File: src/rtl/vector_lsu_if.sv
// Bundles the request/response handshake and the scalar D-bus of the vector load/store engine.
// slave = the engine's view, master = the requester / bus-model side.
interface vector_lsu_if #(
  parameter int VL     = 8,
  parameter int SEW    = 32,
  parameter int ADDR_W = 32
);
  localparam int VL_W = $clog2(VL + 1);

  logic              req_valid;
  logic              req_ready;
  logic              req_write;
  logic [ADDR_W-1:0] req_addr;
  logic [ADDR_W-1:0] req_stride;
  logic [VL_W-1:0]   req_vl;
  logic [VL-1:0]     req_mask;
  logic [VL*SEW-1:0] req_vdata;
  logic              resp_valid;
  logic              resp_ready;
  logic [VL*SEW-1:0] resp_vdata;
  logic              busy;
  logic              D_enable;
  logic              D_write;
  logic [ADDR_W-1:0] D_addr;
  logic [SEW-1:0]    D_wdata;
  logic              D_ready;
  logic [SEW-1:0]    D_rdata;

  modport slave (
    input  req_valid, req_write, req_addr, req_stride, req_vl, req_mask, req_vdata,
    input  resp_ready, D_ready, D_rdata,
    output req_ready, resp_valid, resp_vdata, busy,
    output D_enable, D_write, D_addr, D_wdata
  );

  modport master (
    output req_valid, req_write, req_addr, req_stride, req_vl, req_mask, req_vdata,
    output resp_ready, D_ready, D_rdata,
    input  req_ready, resp_valid, resp_vdata, busy,
    input  D_enable, D_write, D_addr, D_wdata
  );
endinterface

File: src/rtl/vector_lsu.sv
// Vector load/store engine: walks up to VL strided elements, one D-bus beat per active element,
// and returns the assembled register (mask- and tail-undisturbed) with a completion handshake.
module vector_lsu #(
  parameter int VL     = 8,
  parameter int SEW    = 32,
  parameter int ADDR_W = 32
) (
  input  logic         clk,
  input  logic         rst,
  vector_lsu_if.slave  bus
);
  localparam int VL_W  = $clog2(VL + 1);
  localparam int IDX_W = (VL > 1) ? $clog2(VL) : 1;

  typedef enum logic [1:0] {IDLE, STEP, BEAT, DONE} state_t;

  state_t            state_q, state_d;
  logic [IDX_W-1:0]  cnt_q, cnt_d;
  logic              write_q, write_d;
  logic [ADDR_W-1:0] eaddr_q, eaddr_d;
  logic [ADDR_W-1:0] stride_q, stride_d;
  logic [VL_W-1:0]   vl_q, vl_d;
  logic [VL-1:0]     mask_q, mask_d;
  logic [SEW-1:0]    elem_q [VL];
  logic [SEW-1:0]    elem_d [VL];
  logic              d_enable_q, d_enable_d;
  logic              d_write_q, d_write_d;
  logic [ADDR_W-1:0] d_addr_q, d_addr_d;
  logic [SEW-1:0]    d_wdata_q, d_wdata_d;

  logic             accept, beat, last, next_on;
  logic [IDX_W-1:0] cnt_inc;

  assign accept  = bus.req_valid && (state_q == IDLE);
  assign beat    = (state_q == BEAT) && d_enable_q && bus.D_ready;
  assign last    = (VL_W'(cnt_q) == vl_q - VL_W'(1));
  assign cnt_inc = cnt_q + IDX_W'(1);
  assign next_on = mask_q[cnt_inc];

  // State register plus datapath flops; reset aborts any transfer immediately.
  always_ff @(posedge clk or negedge rst) begin
    if (!rst) begin
      state_q    <= IDLE;
      cnt_q      <= '0;
      write_q    <= 1'b0;
      eaddr_q    <= '0;
      stride_q   <= '0;
      vl_q       <= '0;
      mask_q     <= '0;
      elem_q     <= '{default: '0};
      d_enable_q <= 1'b0;
      d_write_q  <= 1'b0;
      d_addr_q   <= '0;
      d_wdata_q  <= '0;
    end else begin
      state_q    <= state_d;
      cnt_q      <= cnt_d;
      write_q    <= write_d;
      eaddr_q    <= eaddr_d;
      stride_q   <= stride_d;
      vl_q       <= vl_d;
      mask_q     <= mask_d;
      elem_q     <= elem_d;
      d_enable_q <= d_enable_d;
      d_write_q  <= d_write_d;
      d_addr_q   <= d_addr_d;
      d_wdata_q  <= d_wdata_d;
    end
  end

  // Next-state logic
  always_comb begin
    state_d = state_q;
    case (state_q)
      IDLE: if (accept) state_d = (bus.req_vl == '0) ? DONE : STEP;
      STEP: begin
        if (mask_q[cnt_q]) state_d = BEAT;
        else if (last)     state_d = DONE;
      end
      BEAT: if (beat) state_d = last ? DONE : (next_on ? BEAT : STEP);
      DONE: if (bus.resp_ready) state_d = IDLE;
      default: state_d = IDLE;
    endcase
  end

  // Datapath: eaddr_q tracks base + cnt*stride incrementally, which is identical mod 2^ADDR_W.
  always_comb begin
    cnt_d      = cnt_q;
    write_d    = write_q;
    eaddr_d    = eaddr_q;
    stride_d   = stride_q;
    vl_d       = vl_q;
    mask_d     = mask_q;
    elem_d     = elem_q;
    d_enable_d = d_enable_q;
    d_write_d  = d_write_q;
    d_addr_d   = d_addr_q;
    d_wdata_d  = d_wdata_q;
    case (state_q)
      IDLE: begin
        if (accept) begin
          cnt_d    = '0;
          write_d  = bus.req_write;
          eaddr_d  = bus.req_addr;
          stride_d = bus.req_stride;
          vl_d     = bus.req_vl;
          mask_d   = bus.req_mask;
          for (int i = 0; i < VL; i++) elem_d[i] = bus.req_vdata[i*SEW +: SEW];
        end
      end
      STEP: begin
        if (mask_q[cnt_q]) begin
          d_enable_d = 1'b1;
          d_write_d  = write_q;
          d_addr_d   = eaddr_q;
          d_wdata_d  = elem_q[cnt_q];
        end else if (!last) begin
          cnt_d   = cnt_inc;
          eaddr_d = eaddr_q + stride_q;
        end
      end
      BEAT: begin
        if (beat) begin
          if (!write_q) elem_d[cnt_q] = bus.D_rdata;
          if (last) begin
            d_enable_d = 1'b0;
          end else begin
            cnt_d   = cnt_inc;
            eaddr_d = eaddr_q + stride_q;
            if (next_on) begin
              d_addr_d  = eaddr_q + stride_q;
              d_wdata_d = elem_q[cnt_inc];
            end else begin
              d_enable_d = 1'b0;
            end
          end
        end
      end
      DONE: if (bus.resp_ready) cnt_d = '0;
      default: ;
    endcase
  end

  // Outputs
  always_comb begin
    bus.req_ready  = (state_q == IDLE);
    bus.resp_valid = (state_q == DONE);
    bus.busy       = (state_q != IDLE);
  end

  assign bus.D_enable = d_enable_q;
  assign bus.D_write  = d_write_q;
  assign bus.D_addr   = d_addr_q;
  assign bus.D_wdata  = d_wdata_q;

  for (genvar gi = 0; gi < VL; gi++) begin : g_pack
    assign bus.resp_vdata[gi*SEW +: SEW] = elem_q[gi];
  end
endmodule
File: src/flat_wrapper.sv
// flat-port wrapper written by rule: the top's interface ports become plain ports
module vector_lsu_flat 
#(
  parameter int VL     = 8,
  parameter int SEW    = 32,
  parameter int ADDR_W = 32
)
  (clk, rst, bus_req_valid, bus_req_write, bus_req_addr, bus_req_stride, bus_req_vl, bus_req_mask, bus_req_vdata, bus_resp_ready, bus_D_ready, bus_D_rdata, bus_req_ready, bus_resp_valid, bus_resp_vdata, bus_busy, bus_D_enable, bus_D_write, bus_D_addr, bus_D_wdata);
  vector_lsu_if #(.VL(VL), .SEW(SEW), .ADDR_W(ADDR_W)) bus_i ();
  input  logic clk;
  input  logic rst;
  input wire logic [$bits(bus_i.req_valid)-1:0] bus_req_valid;
  input wire logic [$bits(bus_i.req_write)-1:0] bus_req_write;
  input wire logic [$bits(bus_i.req_addr)-1:0] bus_req_addr;
  input wire logic [$bits(bus_i.req_stride)-1:0] bus_req_stride;
  input wire logic [$bits(bus_i.req_vl)-1:0] bus_req_vl;
  input wire logic [$bits(bus_i.req_mask)-1:0] bus_req_mask;
  input wire logic [$bits(bus_i.req_vdata)-1:0] bus_req_vdata;
  input wire logic [$bits(bus_i.resp_ready)-1:0] bus_resp_ready;
  input wire logic [$bits(bus_i.D_ready)-1:0] bus_D_ready;
  input wire logic [$bits(bus_i.D_rdata)-1:0] bus_D_rdata;
  output wire logic [$bits(bus_i.req_ready)-1:0] bus_req_ready;
  output wire logic [$bits(bus_i.resp_valid)-1:0] bus_resp_valid;
  output wire logic [$bits(bus_i.resp_vdata)-1:0] bus_resp_vdata;
  output wire logic [$bits(bus_i.busy)-1:0] bus_busy;
  output wire logic [$bits(bus_i.D_enable)-1:0] bus_D_enable;
  output wire logic [$bits(bus_i.D_write)-1:0] bus_D_write;
  output wire logic [$bits(bus_i.D_addr)-1:0] bus_D_addr;
  output wire logic [$bits(bus_i.D_wdata)-1:0] bus_D_wdata;
  assign bus_i.req_valid = bus_req_valid;
  assign bus_i.req_write = bus_req_write;
  assign bus_i.req_addr = bus_req_addr;
  assign bus_i.req_stride = bus_req_stride;
  assign bus_i.req_vl = bus_req_vl;
  assign bus_i.req_mask = bus_req_mask;
  assign bus_i.req_vdata = bus_req_vdata;
  assign bus_i.resp_ready = bus_resp_ready;
  assign bus_i.D_ready = bus_D_ready;
  assign bus_i.D_rdata = bus_D_rdata;
  assign bus_req_ready = bus_i.req_ready;
  assign bus_resp_valid = bus_i.resp_valid;
  assign bus_resp_vdata = bus_i.resp_vdata;
  assign bus_busy = bus_i.busy;
  assign bus_D_enable = bus_i.D_enable;
  assign bus_D_write = bus_i.D_write;
  assign bus_D_addr = bus_i.D_addr;
  assign bus_D_wdata = bus_i.D_wdata;
  vector_lsu #(.VL(VL), .SEW(SEW), .ADDR_W(ADDR_W)) u_core (.clk(clk), .rst(rst), .bus(bus_i));
endmodule
File: config.mk
export PLATFORM = ihp-sg13g2
export DESIGN_NAME = vector_lsu_flat
export DESIGN_NICKNAME = d
export VERILOG_FILES = /design/src/rtl/vector_lsu_if.sv /design/src/rtl/vector_lsu.sv /design/src/flat_wrapper.sv
export SDC_FILE = /design/constraint.sdc
export NUM_CORES = 1
export LEC_CHECK = 0
export BUFFER_PORTS_ARGS = -buffer_cell sg13g2_buf_1
export CAP_MARGIN = 20
export CORE_ASPECT_RATIO = 1.25
export CORE_MARGIN = 20
export CORE_UTILIZATION = 44
export CTS_CLUSTER_DIAMETER = 80
export DETAILED_ROUTE_END_ITERATION = 12
export PLACE_DENSITY_LB_ADDON = 0.2
export SYNTH_ARGS = -nofsm -noshare
export SYNTH_HDL_FRONTEND = slang
export SYNTH_SLANG_ARGS = --single-unit
File: constraint.sdc
create_clock -name clk -period 5.63 [get_ports clk]
set_input_delay 0.2815 -clock clk [delete_from_list [all_inputs] [get_ports clk]]
set_output_delay 0.2815 -clock clk [all_outputs]
set_load 0.01 [all_outputs]
File: ihp-sg13g2_excerpts/config.mk
# Some lines of ihp-sg13g2/config.mk
# The design's config.mk overrides what is set with ?=.
export DONT_USE_CELLS += \
sg13g2_lgcp_1 \
sg13g2_sighold \
sg13g2_slgcp_1 \
sg13g2_dfrbp_2
export MIN_ROUTING_LAYER    ?= Metal2
export MAX_ROUTING_LAYER    ?= Metal5
File: ihp-sg13g2_excerpts/tech.lef
# Some lines of ihp-sg13g2/lef/sg13g2_tech.lef
LAYER Metal1
  TYPE ROUTING ;
  DIRECTION HORIZONTAL ;
  PITCH 0.42 ;
  WIDTH 0.16 ;
END Metal1
LAYER Metal2
  TYPE ROUTING ;
  DIRECTION VERTICAL ;
  PITCH 0.48 ;
  WIDTH 0.20 ;
END Metal2
LAYER Metal3
  TYPE ROUTING ;
  DIRECTION HORIZONTAL ;
  PITCH 0.42 ;
  WIDTH 0.20 ;
END Metal3
LAYER Metal4
  TYPE ROUTING ;
  DIRECTION VERTICAL ;
  PITCH 0.48 ;
  WIDTH 0.20 ;
END Metal4
LAYER Metal5
  TYPE ROUTING ;
  DIRECTION HORIZONTAL ;
  PITCH 0.42 ;
  WIDTH 0.20 ;
END Metal5
# Some lines of ihp-sg13g2/lef/sg13g2_stdcell.lef
SITE CoreSite
  CLASS CORE ;
  SIZE 0.48 BY 3.78 ;
END CoreSite
File: ihp-sg13g2_excerpts/setRC.tcl
# Some lines of ihp-sg13g2/setRC.tcl
# kohm/um and pF/um, for estimates until the routed wires are extracted.
set_layer_rc -layer Metal2 -resistance 2.53519E-03 -capacitance 1.69121E-04
set_layer_rc -layer Metal3 -resistance 1.54329E-03 -capacitance 1.82832E-04
set_layer_rc -layer Metal4 -resistance 6.31424E-04 -capacitance 1.66454E-04
set_layer_rc -layer Metal5 -resistance 6.84051E-04 -capacitance 8.57431E-05
set_wire_rc -signal -resistance 2.07259E-03 -capacitance 1.73072E-04
set_wire_rc -clock -resistance 2.48603E-03 -capacitance 1.44812E-04
File: ihp-sg13g2_excerpts/cells.lib
/* Excerpt of the cell library that the flow read, with its values unchanged. Cells: for some kinds
   of gate, the type with the most instances after synthesis of the first run. It also covers part
   of the worst setup path after layout of the first run. Some of that path's arcs have their delay
   table, with only the index points near the path's slews and loads. Where several tables fit an
   arc's edges, the slowest sets its delay; tables that set no delay on this path are left out.
   Other cells, attributes and tables are omitted. */
/* ihp-sg13g2/lib/sg13g2_stdcell_typ_1p20V_25C.lib */
library (sg13g2_stdcell_typ_1p20V_25C) {
  delay_model : table_lookup;
  capacitive_load_unit (1,pf);
  leakage_power_unit : "1pW";
  time_unit : "1ns";
  voltage_unit : "1V";
  nom_temperature : 25;
  nom_voltage : 1.2;
  operating_conditions (sg13g2_stdcell_typ_1p20V_25C) {
    process : 1;
    temperature : 25;
    voltage : 1.2;
  }
  lu_table_template (TIMING_DELAY_7x7ds1) {
    variable_1 : input_net_transition;
    variable_2 : total_output_net_capacitance;
  }
  cell (sg13g2_a22oi_1) {
    area : 10.8486;
    cell_leakage_power : 138.865;
    pin (Y) {
      direction : "output";
      function : "!((A1*A2)+(B1*B2))";
    }
    pin (A1) {
      direction : "input";
      capacitance : 0.00310361;
    }
    pin (A2) {
      direction : "input";
      capacitance : 0.00309569;
    }
    pin (B1) {
      direction : "input";
      capacitance : 0.00303787;
    }
    pin (B2) {
      direction : "input";
      capacitance : 0.00301539;
    }
  }
  cell (sg13g2_buf_1) {
    area : 7.2576;
    pin (X) {
      direction : "output";
      function : "A";
      timing () {
        related_pin : "A";
        timing_sense : positive_unate;
        timing_type : combinational;
        cell_rise (TIMING_DELAY_7x7ds1) {
          index_1 ("0.174, 0.3294, 0.6408, 1.263");
          index_2 ("0.039, 0.0648, 0.108");
          values ( \
            "0.214343, 0.286279, 0.406452", \
            "0.246186, 0.317797, 0.437829", \
            "0.292117, 0.363637, 0.483223", \
            "0.358203, 0.429152, 0.5489" \
          );
        }
      }
    }
    pin (A) {
      direction : "input";
      capacitance : 0.00226339;
    }
  }
  cell (sg13g2_dfrbpq_1) {
    area : 48.9888;
    cell_leakage_power : 510.516;
    pin (Q) {
      direction : "output";
      function : "IQ";
    }
    pin (CLK) {
      direction : "input";
      capacitance : 0.00276968;
    }
    pin (D) {
      direction : "input";
      capacitance : 0.00141962;
    }
    pin (RESET_B) {
      direction : "input";
      capacitance : 0.00508666;
    }
    ff (IQ,IQN) {
      clear : "RESET_B'";
      clocked_on : "CLK";
      next_state : "D";
    }
  }
  cell (sg13g2_mux4_1) {
    area : 38.1024;
    pin (X) {
      direction : "output";
      function : "(A0*(!S0*!S1))+(A1*(S0*!S1))+(A2*(!S0*S1))+(A3*(S0*S1))";
      timing () {
        related_pin : "S0";
        timing_sense : negative_unate;
        timing_type : combinational;
        when : "(A2 * !A3 * S1)";
        cell_fall (TIMING_DELAY_7x7ds1) {
          index_1 ("0.0966, 0.174, 0.3294");
          index_2 ("0.001, 0.0234, 0.039");
          values ( \
            "0.234428, 0.315231, 0.355565", \
            "0.259685, 0.3404, 0.380296", \
            "0.296848, 0.377372, 0.417106" \
          );
        }
      }
    }
    pin (A0) {
      direction : "input";
      capacitance : 0.0027824;
    }
    pin (A1) {
      direction : "input";
      capacitance : 0.00275974;
    }
    pin (A2) {
      direction : "input";
      capacitance : 0.00278105;
    }
    pin (A3) {
      direction : "input";
      capacitance : 0.00284281;
    }
    pin (S0) {
      direction : "input";
      capacitance : 0.00824878;
    }
    pin (S1) {
      direction : "input";
      capacitance : 0.00501805;
    }
  }
  cell (sg13g2_nand2_1) {
    area : 7.2576;
    cell_leakage_power : 81.2456;
    pin (Y) {
      direction : "output";
      function : "!(A*B)";
    }
    pin (A) {
      direction : "input";
      capacitance : 0.00288593;
    }
    pin (B) {
      direction : "input";
      capacitance : 0.00297812;
    }
  }
  cell (sg13g2_nand4_1) {
    area : 10.8864;
    pin (Y) {
      direction : "output";
      function : "!(A*B*C*D)";
      timing () {
        related_pin : "B";
        timing_sense : negative_unate;
        timing_type : combinational;
        cell_fall (TIMING_DELAY_7x7ds1) {
          index_1 ("0.0186, 0.0966");
          index_2 ("0.001, 0.0234");
          values ( \
            "0.0712232, 0.249198", \
            "0.0971045, 0.281225" \
          );
        }
      }
    }
    pin (A) {
      direction : "input";
      capacitance : 0.00287103;
    }
    pin (B) {
      direction : "input";
      capacitance : 0.00301034;
    }
    pin (C) {
      direction : "input";
      capacitance : 0.00302907;
    }
    pin (D) {
      direction : "input";
      capacitance : 0.00299934;
    }
  }
  cell (sg13g2_o21ai_1) {
    area : 9.072;
    cell_leakage_power : 126.64;
    pin (Y) {
      direction : "output";
      function : "!((A1+A2)*B1)";
      timing () {
        related_pin : "B1";
        timing_sense : negative_unate;
        timing_type : combinational;
        when : "(!A1 * A2)";
        cell_rise (TIMING_DELAY_7x7ds1) {
          index_1 ("0.0966, 0.174");
          index_2 ("0.001, 0.0234");
          values ( \
            "0.049992, 0.147256", \
            "0.0625123, 0.18345" \
          );
        }
      }
    }
    pin (A1) {
      direction : "input";
      capacitance : 0.00337155;
    }
    pin (A2) {
      direction : "input";
      capacitance : 0.0033406;
    }
    pin (B1) {
      direction : "input";
      capacitance : 0.00320963;
    }
  }
}
### Use of the excerpt's cells after synthesis of the first run

Cells by type:

| library cell | number | total area (µm²) |
|---|---|---|
| o21ai_1 | 427 | 3873.7 |
| dfrbpq_1 | 404 | 19791.5 |
| nand2_1 | 401 | 2910.3 |
| a22oi_1 | 369 | 4003.1 |
| buf_1 | 280 | 2032.1 |
| mux4_1 | 99 | 3772.1 |
| nand4_1 | 30 | 326.6 |
| types not in the excerpt (31) | 627 | 7283.0 |
| total | 2637 | 43992.5 |

### Slew, load and delay along the final worst setup path of the first run

Loads are pin plus wire capacitance. Wire resistance can move a delay away from a plain table lookup.

| launch | value |
|---|---|
| kind | register to register |
| launch clock arrival | 0.2929 ns |

Arcs:

| library cell | arc | transitions | wire delay to the input (ns) | input slew (ns) | fanout | load capacitance (pF) | arc delay (ns) |
|---|---|---|---|---|---|---|---|
| dfrbpq_1 | CLK to Q | rise to rise | 0.0000 | 0.0262 | 7 | 0.0486 | 0.2950 |
| buf_1 | A to X | rise to rise | 0.0008 | 0.2015 | 8 | 0.0567 | 0.2681 |
| buf_1 | A to X | rise to rise | 0.0023 | 0.2356 | 7 | 0.0658 | 0.3005 |
| buf_1 | A to X | rise to rise | 0.0006 | 0.2719 | 6 | 0.0471 | 0.2563 |
| buf_1 | A to X | rise to rise | 0.0011 | 0.1974 | 8 | 0.0808 | 0.3344 |
| buf_1 | A to X | rise to rise | 0.0010 | 0.3320 | 8 | 0.0657 | 0.3203 |
| buf_1 | A to X | rise to rise | 0.0009 | 0.2719 | 8 | 0.0608 | 0.2945 |
| buf_1 | A to X | rise to rise | 0.0012 | 0.2522 | 8 | 0.0618 | 0.2935 |
| mux4_1 | S0 to X | rise to fall | 0.0003 | 0.2560 | 1 | 0.0085 | 0.3061 |
| nand2_1 | B to Y | fall to rise | 0.0001 | 0.0583 | 1 | 0.0060 | 0.0560 |
| nand4_1 | B to Y | rise to fall | 0.0001 | 0.0595 | 1 | 0.0047 | 0.1149 |
| o21ai_1 | B1 to Y | fall to rise | 0.0000 | 0.1060 | 1 | 0.0050 | 0.0695 |
| o21ai_1 | A2 to Y | rise to fall | 0.0000 | 0.0876 | 1 | 0.0038 | 0.0731 |

| end of the path | value |
|---|---|
| data arrival time | 3.2835 ns |
| required time | 5.7935 ns |
| setup slack | 2.5100 ns |

==> metrics, run 1 <==
outcome=finished clean; sequential share of the synthesized area=0.450; Worst EP arrival=3280 ps; number of max-fanout violations in the final report=0; die area=127000 µm²; Final Cycle Share=0.554; Yosys top cell by area=dfrbpq_1; core area=98200 µm²; syn_nets=3007; CP most frequent cell=buf_1; synthesized area per cell=16.7 µm²; die extent in x=323 µm; top post-synthesis cells by count=o21ai_1, dfrbpq_1, nand2_1; NumNets Final=3803; R2R Path End=u_core.bus.D_wdata[6]; via-per-instance ratio=7.15; slew margin rel.=0.714; Num CTS Buffers=60; Filler cells=5517; Crit-path slowest cell=buf_1; cell count after synthesis=2637; Antenna Nets Post-Route=0; first-pass GRT wire length=206000 µm; Final Core Density=0.527; area delta synth->final=17.6%; post-synth top area share=0.450; drt initial violations=2015; Routed WL per cell=42.8 µm; worst hold path class=in2reg; measured slew at the worst slew-check pin=718 ps; Final Hold Vio Count=0; H-tree Lvls=3; Row Count=92; initial antenna violation count=0; fraction of layout cells with a size suffix above 1=0.0247; PortBufs=694; maximum root-to-sink buffer count=3; post-route minimum period=3120 ps; CP max stage delay=330 ps; RSZ-0062 raised after global routing=false; Worst-Skew Late Latency=300 ps; Detailed Place HPWL=123000 µm; Hold Buf Count CTS=0; P_leak=3.20 µW; placed cells=3371; Initial DRT Pass Iterations=5; Resized Gates After CTS=0; pin count of the biggest net entering global routing=9; DP Worst Slack=2590 ps; clock tree sinks=404; CP startpoint kind=register; DRC=0; TAP cells=0; Total Wirelength=147000 µm; Hold Crit Start=bus_req_stride[18]; Final setup viols=0; reg-to-reg slack, setup=2510 ps; vias in the first global route=24300; Worst setup EP type=register; Vias=24600; # diodes=0; clk slew on worst S/H paths=30 ps; FF-to-FF Start=u_core.cnt_q[1]; Metal2 WL=61600 µm; maxcap violations=0; GPL Wtd Cong=0.678; WL Metal3=77300 µm; crit path cell chain=buf_1 > buf_1 > buf_1 > buf_1 > buf_1 > buf_1 > buf_1 > mux4_1 > nand2_1 > nand4_1 > o21ai_1 > o21ai_1; maximum VDD drop=5900 µV; Post-Route Setup TNS=0 ps; postcts setup bufs=0; CTS tree=built; pwr dens=309 nW/µm²; most common cell in the synthesized netlist=o21ai_1; Worst Hold Path EP=u_core.stride_q[18]; Yosys warnings=1; Die H=394 µm; CP Class=reg2reg; r2r worst-path depth=12; Worst Hold Depth=3; Total GRT Usage=0.146; WL Metal4=8080 µm; clk root buf=buf_16; Top Ports=695; Max Slew Vio Count=0; synthesized flop and latch total=404; gr ovfl total=0; Achievable Freq=321 MHz; initial core utilization=0.448; Worst Skew=10.4 ps; Worst Path Required=5790 ps; WHS=151 ps; Synth Flop Type=dfrbpq_1; Synth cell types=38; maximum fanout along the worst path=8; Netlist Area Pre-Place=44000 µm²; post-route worst setup slack=2510 ps; largest cells by area after synthesis=dfrbpq_1, a22oi_1, o21ai_1; final std cells w/o fill=3439
## cells in the final DEF, fill, tap and decap left out, types with 5 or more instances in the layout
cell type and instances:
and2_1 46, a21oi_2 5, and3_1 8, a22oi_1 369, buf_16 65, nand2b_1 11, xor2_1 23, nand2_1 401
inv_1 43, mux4_1 99, nand4_1 30, mux2_1 86, nor4_1 9, nand3b_1 5, a21o_1 16, nor2b_1 9
a221oi_1 15, a21oi_1 85, nand3_1 24, nor2_1 105, o21ai_1 427, xnor2_1 41, buf_1 1067, nor3_1 17
dfrbpq_1 404, or2_1 7
## area by class of cell
cell class                      instances  area, µm²  share of cell area
Sequential cell                       404      19800               0.383
Clock inverter                          3       18.1            0.000351
Clock buffer                           65       2950              0.0570
Inverter                               41        223             0.00431
Timing Repair Buffer                 1068       7750               0.150
Multi-Input combinational cell       1858      21000               0.406
## cell families after synthesis
logic type             after synthesis  synth area share
XOR/XNOR                            64            0.0211
multiplexers                       185             0.121
AO/OA/AOI/OAI                      918             0.208
buffers and inverters              375            0.0731
flip-flops                         404             0.450
AND/OR/NAND/NOR                    691             0.127
## state kept, by name, indices dropped and copies added, names as in the netlist
register               flops
u_core.bus.resp_vdata    256
u_core.bus.D_addr         32
u_core.bus.D_wdata        32
u_core.eaddr_q            32
u_core.stride_q           32
u_core.mask_q              8
u_core.vl_q                4
u_core.cnt_q               3
u_core.state_q             2
u_core.bus.D_enable        1
u_core.bus.D_write         1
u_core.write_q             1
## report_power, final
group / internal, µW / switching (µW)
logic: 2690 / 4050
clock network: 1680 / 902
registers: 5690 / 1000
## how the worst max path moves through the flow
stage	from	endpoint	cells after the start
2_1_floorplan	u_core.eaddr_q[12]	u_core.eaddr_q[19]	17
5_1_grt	u_core.cnt_q[1]	u_core.bus.D_addr[5]	15
3_5_place_dp	u_core.cnt_q[1]	u_core.bus.D_wdata[6]	12
3_3_place_gp	u_core.cnt_q[1]	u_core.bus.D_wdata[6]	12
4_1_cts	u_core.cnt_q[1]	u_core.bus.D_wdata[6]	12
6_report	u_core.cnt_q[1]	u_core.bus.D_wdata[6]	12
## metrics by stage
| stage | cell area (µm²) | power, µW |
|---|---|---|
| finish | 51700 | 16000 |
| global route | 51700 | 16800 |
| CTS | 51700 | 15900 |
| detailed placement | 48800 | 13300 |
| global placement | 48800 | 13100 |
| floorplan | 44000 | 11100 |
## worst max-delay path, delay by kind of cell (launching register included)
family / cells / cell delay, ps
compound gates: 2 / 140
buf+inv: 7 / 2060
flops: 1 / 290
mux: 1 / 310
simple gates: 2 / 170
## per-layer routing
layer	global-route usage	up-vias	part of all wire
Metal5	0	-	0.0016
Metal4	0.00454	44	0.055
Metal3	0.273	1128	0.53
Metal2	0.309	11800	0.42
Metal1	-	11600	-
Power figures use the tool's default switching activity.
==> inputs of run 2 (changes only) <==
--- a/config.mk
+++ b/config.mk
@@ -5,6 +5,7 @@
 export SDC_FILE = /design/constraint.sdc
 export NUM_CORES = 1
 export LEC_CHECK = 0
+export ABC_AREA = 1
 export BUFFER_PORTS_ARGS = -buffer_cell sg13g2_buf_1
 export CAP_MARGIN = 20
 export CORE_ASPECT_RATIO = 1.25
==> constraint.sdc (replaced) <==
create_clock -name clk -period 3.1 [get_ports clk]
set_input_delay 0.155 -clock clk [delete_from_list [all_inputs] [get_ports clk]]
set_output_delay 0.155 -clock clk [all_outputs]
set_load 0.01 [all_outputs]
==> metrics, run 2 <==
vias in the first global route=24800 (was 24300); r2r worst-path depth=7 (was 12); die extent in x=313 µm (was 323 µm); post-route worst setup slack=556 ps (was 2510 ps); measured slew at the worst slew-check pin=680 ps (was 718 ps); GR peak layer=Metal2 (unchanged); number of max-fanout violations in the final report=0 (unchanged); PortBufs=694 (unchanged); maximum root-to-sink buffer count=3 (unchanged); Initial DRT Pass Iterations=5 (unchanged); Worst Hold Path EP=u_core.stride_q[3] (was u_core.stride_q[18]); Worst Skew=7.13 ps (was 10.4 ps); grt Metal2 use=0.309 (about the same); gr ovfl total=0 (unchanged); DP Worst Slack=599 ps (was 2590 ps); R2R Path End=u_core.bus.resp_vdata[247] (was u_core.bus.D_wdata[6]); Final Hold Vio Count=0 (unchanged); Yosys warnings=1 (unchanged); top post-synthesis cells by count=a22oi_1, nand2_1, dfrbpq_1 (was o21ai_1, dfrbpq_1, nand2_1); FF-to-FF Start=u_core.state_q[1] (was u_core.cnt_q[1]); synthesized area per cell=14.9 µm² (was 16.7 µm²); fraction of layout cells with a size suffix above 1=0.0421 (was 0.0247); RSZ-0062 raised after global routing=false (unchanged); GPL Wtd Cong=0.667 (was 0.678); CP max stage delay=520 ps (was 330 ps); Worst Hold Depth=3 (unchanged); Synth Flop Type=dfrbpq_1 (unchanged); area delta synth->final=21.6% (was 17.6%); most common cell after layout, fill and taps aside=buf_1 (unchanged); pin count of the biggest net entering global routing=9 (unchanged); largest cells by area after synthesis=dfrbpq_1, a22oi_1, o21ai_1 (unchanged); Hold Crit Start=bus_req_stride[3] (was bus_req_stride[18]); # diodes=0 (unchanged); H-tree Lvls=3 (unchanged); Die H=382 µm (was 394 µm); crit path from=u_core.state_q[1] (was u_core.cnt_q[1]); CP Class=reg2reg (unchanged); P_leak=2.88 µW (was 3.20 µW); Metal2 WL=59000 µm (was 61600 µm); slew margin rel.=0.729 (was 0.714); Vias=25100 (was 24600); Row Count=89 (was 92); post-synth top area share=0.482 (was 0.450); Filler cells=5289 (was 5517); synthesized flop and latch total=404 (unchanged); cell count after synthesis=2758 (was 2637); Worst-Skew Late Latency=290 ps (was 300 ps); Synth cell types=31 (was 38); maximum fanout along the worst path=8 (unchanged); Final Cycle Share=0.821 (was 0.554); Area after DPL=46900 µm² (was 48800 µm²); syn_nets=3128 (was 3007); Netlist Area Pre-Place=41100 µm² (was 44000 µm²); pwr dens=563 nW/µm² (was 309 nW/µm²); final std cells w/o fill=3656 (was 3439); max reg flops=256 (unchanged); Worst EP arrival=2690 ps (was 3280 ps); Num CTS Buffers=61 (was 60); Finished Cell Area=50000 µm² (was 51700 µm²); DRC=0 (unchanged); clk root buf=buf_16 (unchanged); Top Ports=695 (unchanged); maxcap violations=0 (unchanged); Post-Route Setup TNS=0 ps (unchanged); Crit-path slowest cell=o21ai_1 (was buf_1); Routed WL per cell=39.4 µm (was 42.8 µm); Total GRT Usage=0.151 (was 0.146); clk slew on worst S/H paths=30 ps (about the same); reg-to-reg slack, setup=560 ps (was 2510 ps); die area=120000 µm² (was 127000 µm²); post-route minimum period=2540 ps (was 3120 ps); WL Metal4=8130 µm (was 8080 µm); Achievable Freq=393 MHz (was 321 MHz); placed cells=3582 (was 3371); initial core utilization=0.447 (was 0.448); CP startpoint kind=register (unchanged); Antenna Nets Post-Route=0 (unchanged); Worst setup EP type=register (unchanged); Max Slew Vio Count=0 (unchanged); most common cell in the synthesized netlist=a22oi_1 (was o21ai_1); clock tree sinks=404 (unchanged); Worst Path Required=3250 ps (was 5790 ps); Yosys top cell by area=dfrbpq_1 (unchanged); GRT Metal3 Usage=0.286 (was 0.273); outcome=finished clean (unchanged); core area=91900 µm² (was 98200 µm²); WL Metal3=76500 µm (was 77300 µm); first-pass GRT wire length=204000 µm (was 206000 µm); TAP cells=0 (unchanged); CTS tree=built (unchanged); maximum VDD drop=28200 µV (was 5900 µV); NumNets Final=4020 (was 3803); initial antenna violation count=0 (unchanged); Final setup viols=0 (unchanged); Total Wirelength=144000 µm (was 147000 µm); GRT Metal4 Usage=0.00882 (was 0.00454); worst hold path class=in2reg (unchanged); via-per-instance ratio=6.87 (was 7.15); Detailed Place HPWL=120000 µm (was 123000 µm); sequential share of the synthesized area=0.482 (was 0.450); most frequent cells in the layout=buf_1, a22oi_1, nand2_1, dfrbpq_1, o21ai_1 (was buf_1, o21ai_1, dfrbpq_1, nand2_1, a22oi_1); crit path cell chain=nor2_1 > nand2_1 > a22oi_1 > o21ai_1 > buf_1 > buf_1 > o21ai_1 (was buf_1 > buf_1 > buf_1 > buf_1 > buf_1 > buf_1 > buf_1 > mux4_1 > nand2_1 > nand4_1 > o21ai_1 > o21ai_1); WHS=46.8 ps (was 151 ps); drt initial violations=1915 (was 2015)
[run 2: changes by cell type after synthesis, moves of 44 or more]
cell     delta
a22oi_1   +133
a21oi_1    +88
mux2_1     -63
nand2_2    +58
inv_1      +97
nand3_1    +83
mux4_1     -99
and2_1     -44
[run 2: worst max-delay path by stage]
stage,depth (start not counted),endpoint
after CTS,36,u_core.eaddr_q[31]
after global routing,36,u_core.eaddr_q[31]
after global placement,34,u_core.eaddr_q[28]
after floorplan,33,u_core.bus.D_addr[28]
final,7,u_core.bus.resp_vdata[247]
after detailed placement,36,u_core.eaddr_q[31]
[run 2: layer usage]
layer	part of all wire	vias to the layer above
Metal1	-	12000
Metal4	0.056	34
Metal2	0.41	11800
Metal3	0.53	1304
Metal5	0.0026	-
[run 2: metrics by stage]
stage / util / power [µW]
after floorplan: - / 18700
after global placement: 0.510 / 22800
after detailed placement: 0.510 / 23100
after CTS: 0.544 / 27900
after global routing: 0.544 / 29600
final: 0.544 / 28200
[run 2: critical path, delay by kind of cell, from the launching register on]
kind / cells / cell delay, ps
DFF: 1 / 220
and+or+nand+nor: 2 / 590
AOI/OAI and AO/OA: 3 / 1130
buffers and inverters: 2 / 460
[run 2: cells by family after synthesis]
| family | Yosys count | share of synthesized area |
|---|---|---|
| compound gates | 1119 | 0.274 |
| simple gates | 757 | 0.148 |
| buf+inv | 424 | 0.0749 |
| flops | 404 | 0.482 |
| xor+xnor | 31 | 0.0110 |
| mux | 23 | 0.0102 |
[run 2: layout make-up]
cell class                 instances  area, µm²  share of cell area
timing repair buffer            1104       8080               0.162
clock buffer                      67       3020              0.0604
inverter                         149        849              0.0170
sequential                       404      19800               0.396
multi-input combinational       1930      18200               0.365
clock inverter                     2       12.7            0.000254
[run 2: report_power, final]
| group | switching (µW) | total [µW] | internal [µW] |
|---|---|---|---|
| registers | 1730 | 12200 | 10400 |
| clock network | 1660 | 4780 | 3120 |
| logic | 7400 | 11200 | 3820 |
[run 2: timing repair]
action,4_1_cts,5_1_grt
hold endpoints to repair,5,0
hold buffers,5,0
resized for setup,0,0
setup endpoints to repair,0,0
setup buffers,0,0
==> inputs of run 3 (changes only) <==
==> constraint.sdc (replaced) <==
create_clock -name clk -period 2.65 [get_ports clk]
set_input_delay 0.1325 -clock clk [delete_from_list [all_inputs] [get_ports clk]]
set_output_delay 0.1325 -clock clk [all_outputs]
set_load 0.01 [all_outputs]
==> metrics, run 3 (synthesized netlist as in run 2, its figures left out) <==
outcome=finished clean (unchanged); most common cell after layout, fill and taps aside=buf_1 (unchanged); Top Ports=695 (unchanged); die area=120000 µm² (unchanged); # diodes=0 (unchanged); reg-to-reg slack, setup=210 ps (was 560 ps); NumNets Final=4051 (was 4020); measured slew at the worst slew-check pin=637 ps (was 680 ps); Post-Route Setup TNS=0 ps (unchanged); first-pass GRT wire length=203000 µm (was 204000 µm); WL Metal3=76200 µm (was 76500 µm); Metal2 WL=59100 µm (was 59000 µm); clock tree sinks=404 (unchanged); gr ovfl total=0 (unchanged); drt initial violations=2075 (was 1915); initial antenna violation count=0 (unchanged); Achievable Freq=411 MHz (was 393 MHz); Final Cycle Share=0.919 (was 0.821); worst hold path class=in2reg (unchanged); number of max-fanout violations in the final report=0 (unchanged); Max Slew Vio Count=0 (unchanged); maximum root-to-sink buffer count=3 (unchanged); Total Wirelength=144000 µm (about the same); Antenna Nets Post-Route=0 (unchanged); Num CTS Buffers=61 (unchanged); count of buffer and inverter cells on the critical path=5 (was 2); max reg flops=256 (unchanged); H-tree Lvls=3 (unchanged); Reg area=19800 µm² (about the same); CP Class=reg2reg (unchanged); pin count of the biggest net entering global routing=9 (unchanged); Final Hold Vio Count=0 (unchanged); CP most frequent cell=buf_1; area delta synth->final=22.6% (was 21.6%); Worst-Skew Late Latency=290 ps (about the same); slew margin rel.=0.746 (was 0.729); via-per-instance ratio=6.85 (was 6.87); Tot Pwr=33000 µW (was 28200 µW); initial core utilization=0.447 (unchanged); CP startpoint kind=register (unchanged); CP max stage delay=420 ps (was 520 ps); crit path cell chain=inv_1 > nor2_1 > buf_1 > nand2b_1 > a22oi_1 > o21ai_1 > buf_2 > buf_1 > buf_1 > o21ai_1 (was nor2_1 > nand2_1 > a22oi_1 > o21ai_1 > buf_1 > buf_1 > o21ai_1); Detailed Place HPWL=121000 µm (was 120000 µm); Filler cells=5246 (was 5289); DP Worst Slack=217 ps (was 599 ps); maximum VDD drop=21700 µV (was 28200 µV); WL Metal4=8330 µm (was 8130 µm); TAP cells=0 (unchanged); post-route minimum period=2440 ps (was 2540 ps); core area=91900 µm² (unchanged); fraction of layout cells with a size suffix above 1=0.0458 (was 0.0421); WHS=40.4 ps (was 46.8 ps); clk slew on worst S/H paths=30 ps (about the same); Worst Path Required=2800 ps (was 3250 ps); Worst setup EP type=register (unchanged); Routed WL per cell=39.0 µm (was 39.4 µm); clk root buf=buf_16 (unchanged); Final Core Density=0.548 (was 0.544); die extent in x=313 µm (unchanged); maxcap violations=0 (unchanged); CTS tree=built (unchanged); post-route worst setup slack=214 ps (was 556 ps); CP delay by family, top=compound AO/OA/AOI/OAI gates (unchanged); Worst EP arrival=2590 ps (was 2690 ps); Vias=25200 (was 25100); Final setup viols=0 (unchanged); maximum fanout along the worst path=8 (unchanged); Crit-path slowest cell=o21ai_1 (unchanged); RSZ-0062 raised after global routing=false (unchanged); DRC=0 (unchanged); Worst Skew=8.55 ps (was 7.13 ps); vias in the first global route=25100 (was 24800); pwr dens=655 nW/µm² (was 563 nW/µm²); Row Count=89 (unchanged); PortBufs=694 (unchanged); GPL Wtd Cong=0.669 (was 0.667); P_leak=2.86 µW (was 2.88 µW); Die H=382 µm (unchanged); Total GRT Usage=0.150 (was 0.151); area of the multi-input gates=18200 µm² (unchanged); Initial DRT Pass Iterations=5 (unchanged); most frequent cells in the layout=buf_1, a22oi_1, nand2_1, dfrbpq_1, o21ai_1 (unchanged)
==> run 3: final timing paths <==
check / from / end / cells past startpoint
min reg2reg: u_core.bus.D_wdata[13] / u_core.bus.D_wdata[13] / 2
min in group asynchronous: rst / u_core.bus.resp_vdata[184] / 1
min: bus_req_stride[4] / u_core.stride_q[4] / 3
max reg2reg: u_core.state_q[1] / u_core.bus.resp_vdata[249] / 10
max: u_core.state_q[1] / u_core.bus.resp_vdata[249] / 10
max in group asynchronous: rst / u_core.bus.D_addr[5] / 5
==> run 3: worst reg2reg max path, stage by stage, from the launching register on <==
cell      delay (ps)
dfrbpq_1         240
inv_1             90
nor2_1           140
buf_1            240
nand2b_1         120
a22oi_1          410
o21ai_1          420
buf_2            220
buf_1            150
buf_1            150
o21ai_1          110
==> run 3: metrics by stage <==
stage	cells	area, µm²
floorplan	2758	41100
global placement	3602	47100
detailed placement	3602	47100
CTS	3684	50300
global route	3687	50400
finish	3687	50400
==> run 3: area by class of cell <==
cell class                      instances  area share
Multi-Input combinational cell       1930       0.362
Sequential cell                       404       0.393
Timing Repair Buffer                 1135       0.168
Inverter                              149      0.0169
Clock buffer                           68      0.0604
Clock inverter                          1    0.000108
==> run 3: power breakdown <==
part / internal [µW] / total [µW] / switching [µW]
sequential: 12200 / 14200 / 1990
clock: 3670 / 5570 / 1900
combinational: 4530 / 13200 / 8700
==> run 3: timing repair <==
action,in CTS,in global routing
resized for setup,0,2
setup buffers,0,1
hold endpoints to repair,13,2
setup endpoints to repair,0,4
hold buffers,13,2
==> run 3: per-layer routing <==
metal | track usage | share of wire | vias to the layer above
Metal2 | 0.308 | 0.41 | 11900
Metal3 | 0.286 | 0.53 | 1308
Metal1 | - | - | 12000
Metal5 | 0 | 0.0014 | -
Metal4 | 0.00833 | 0.058 | 44
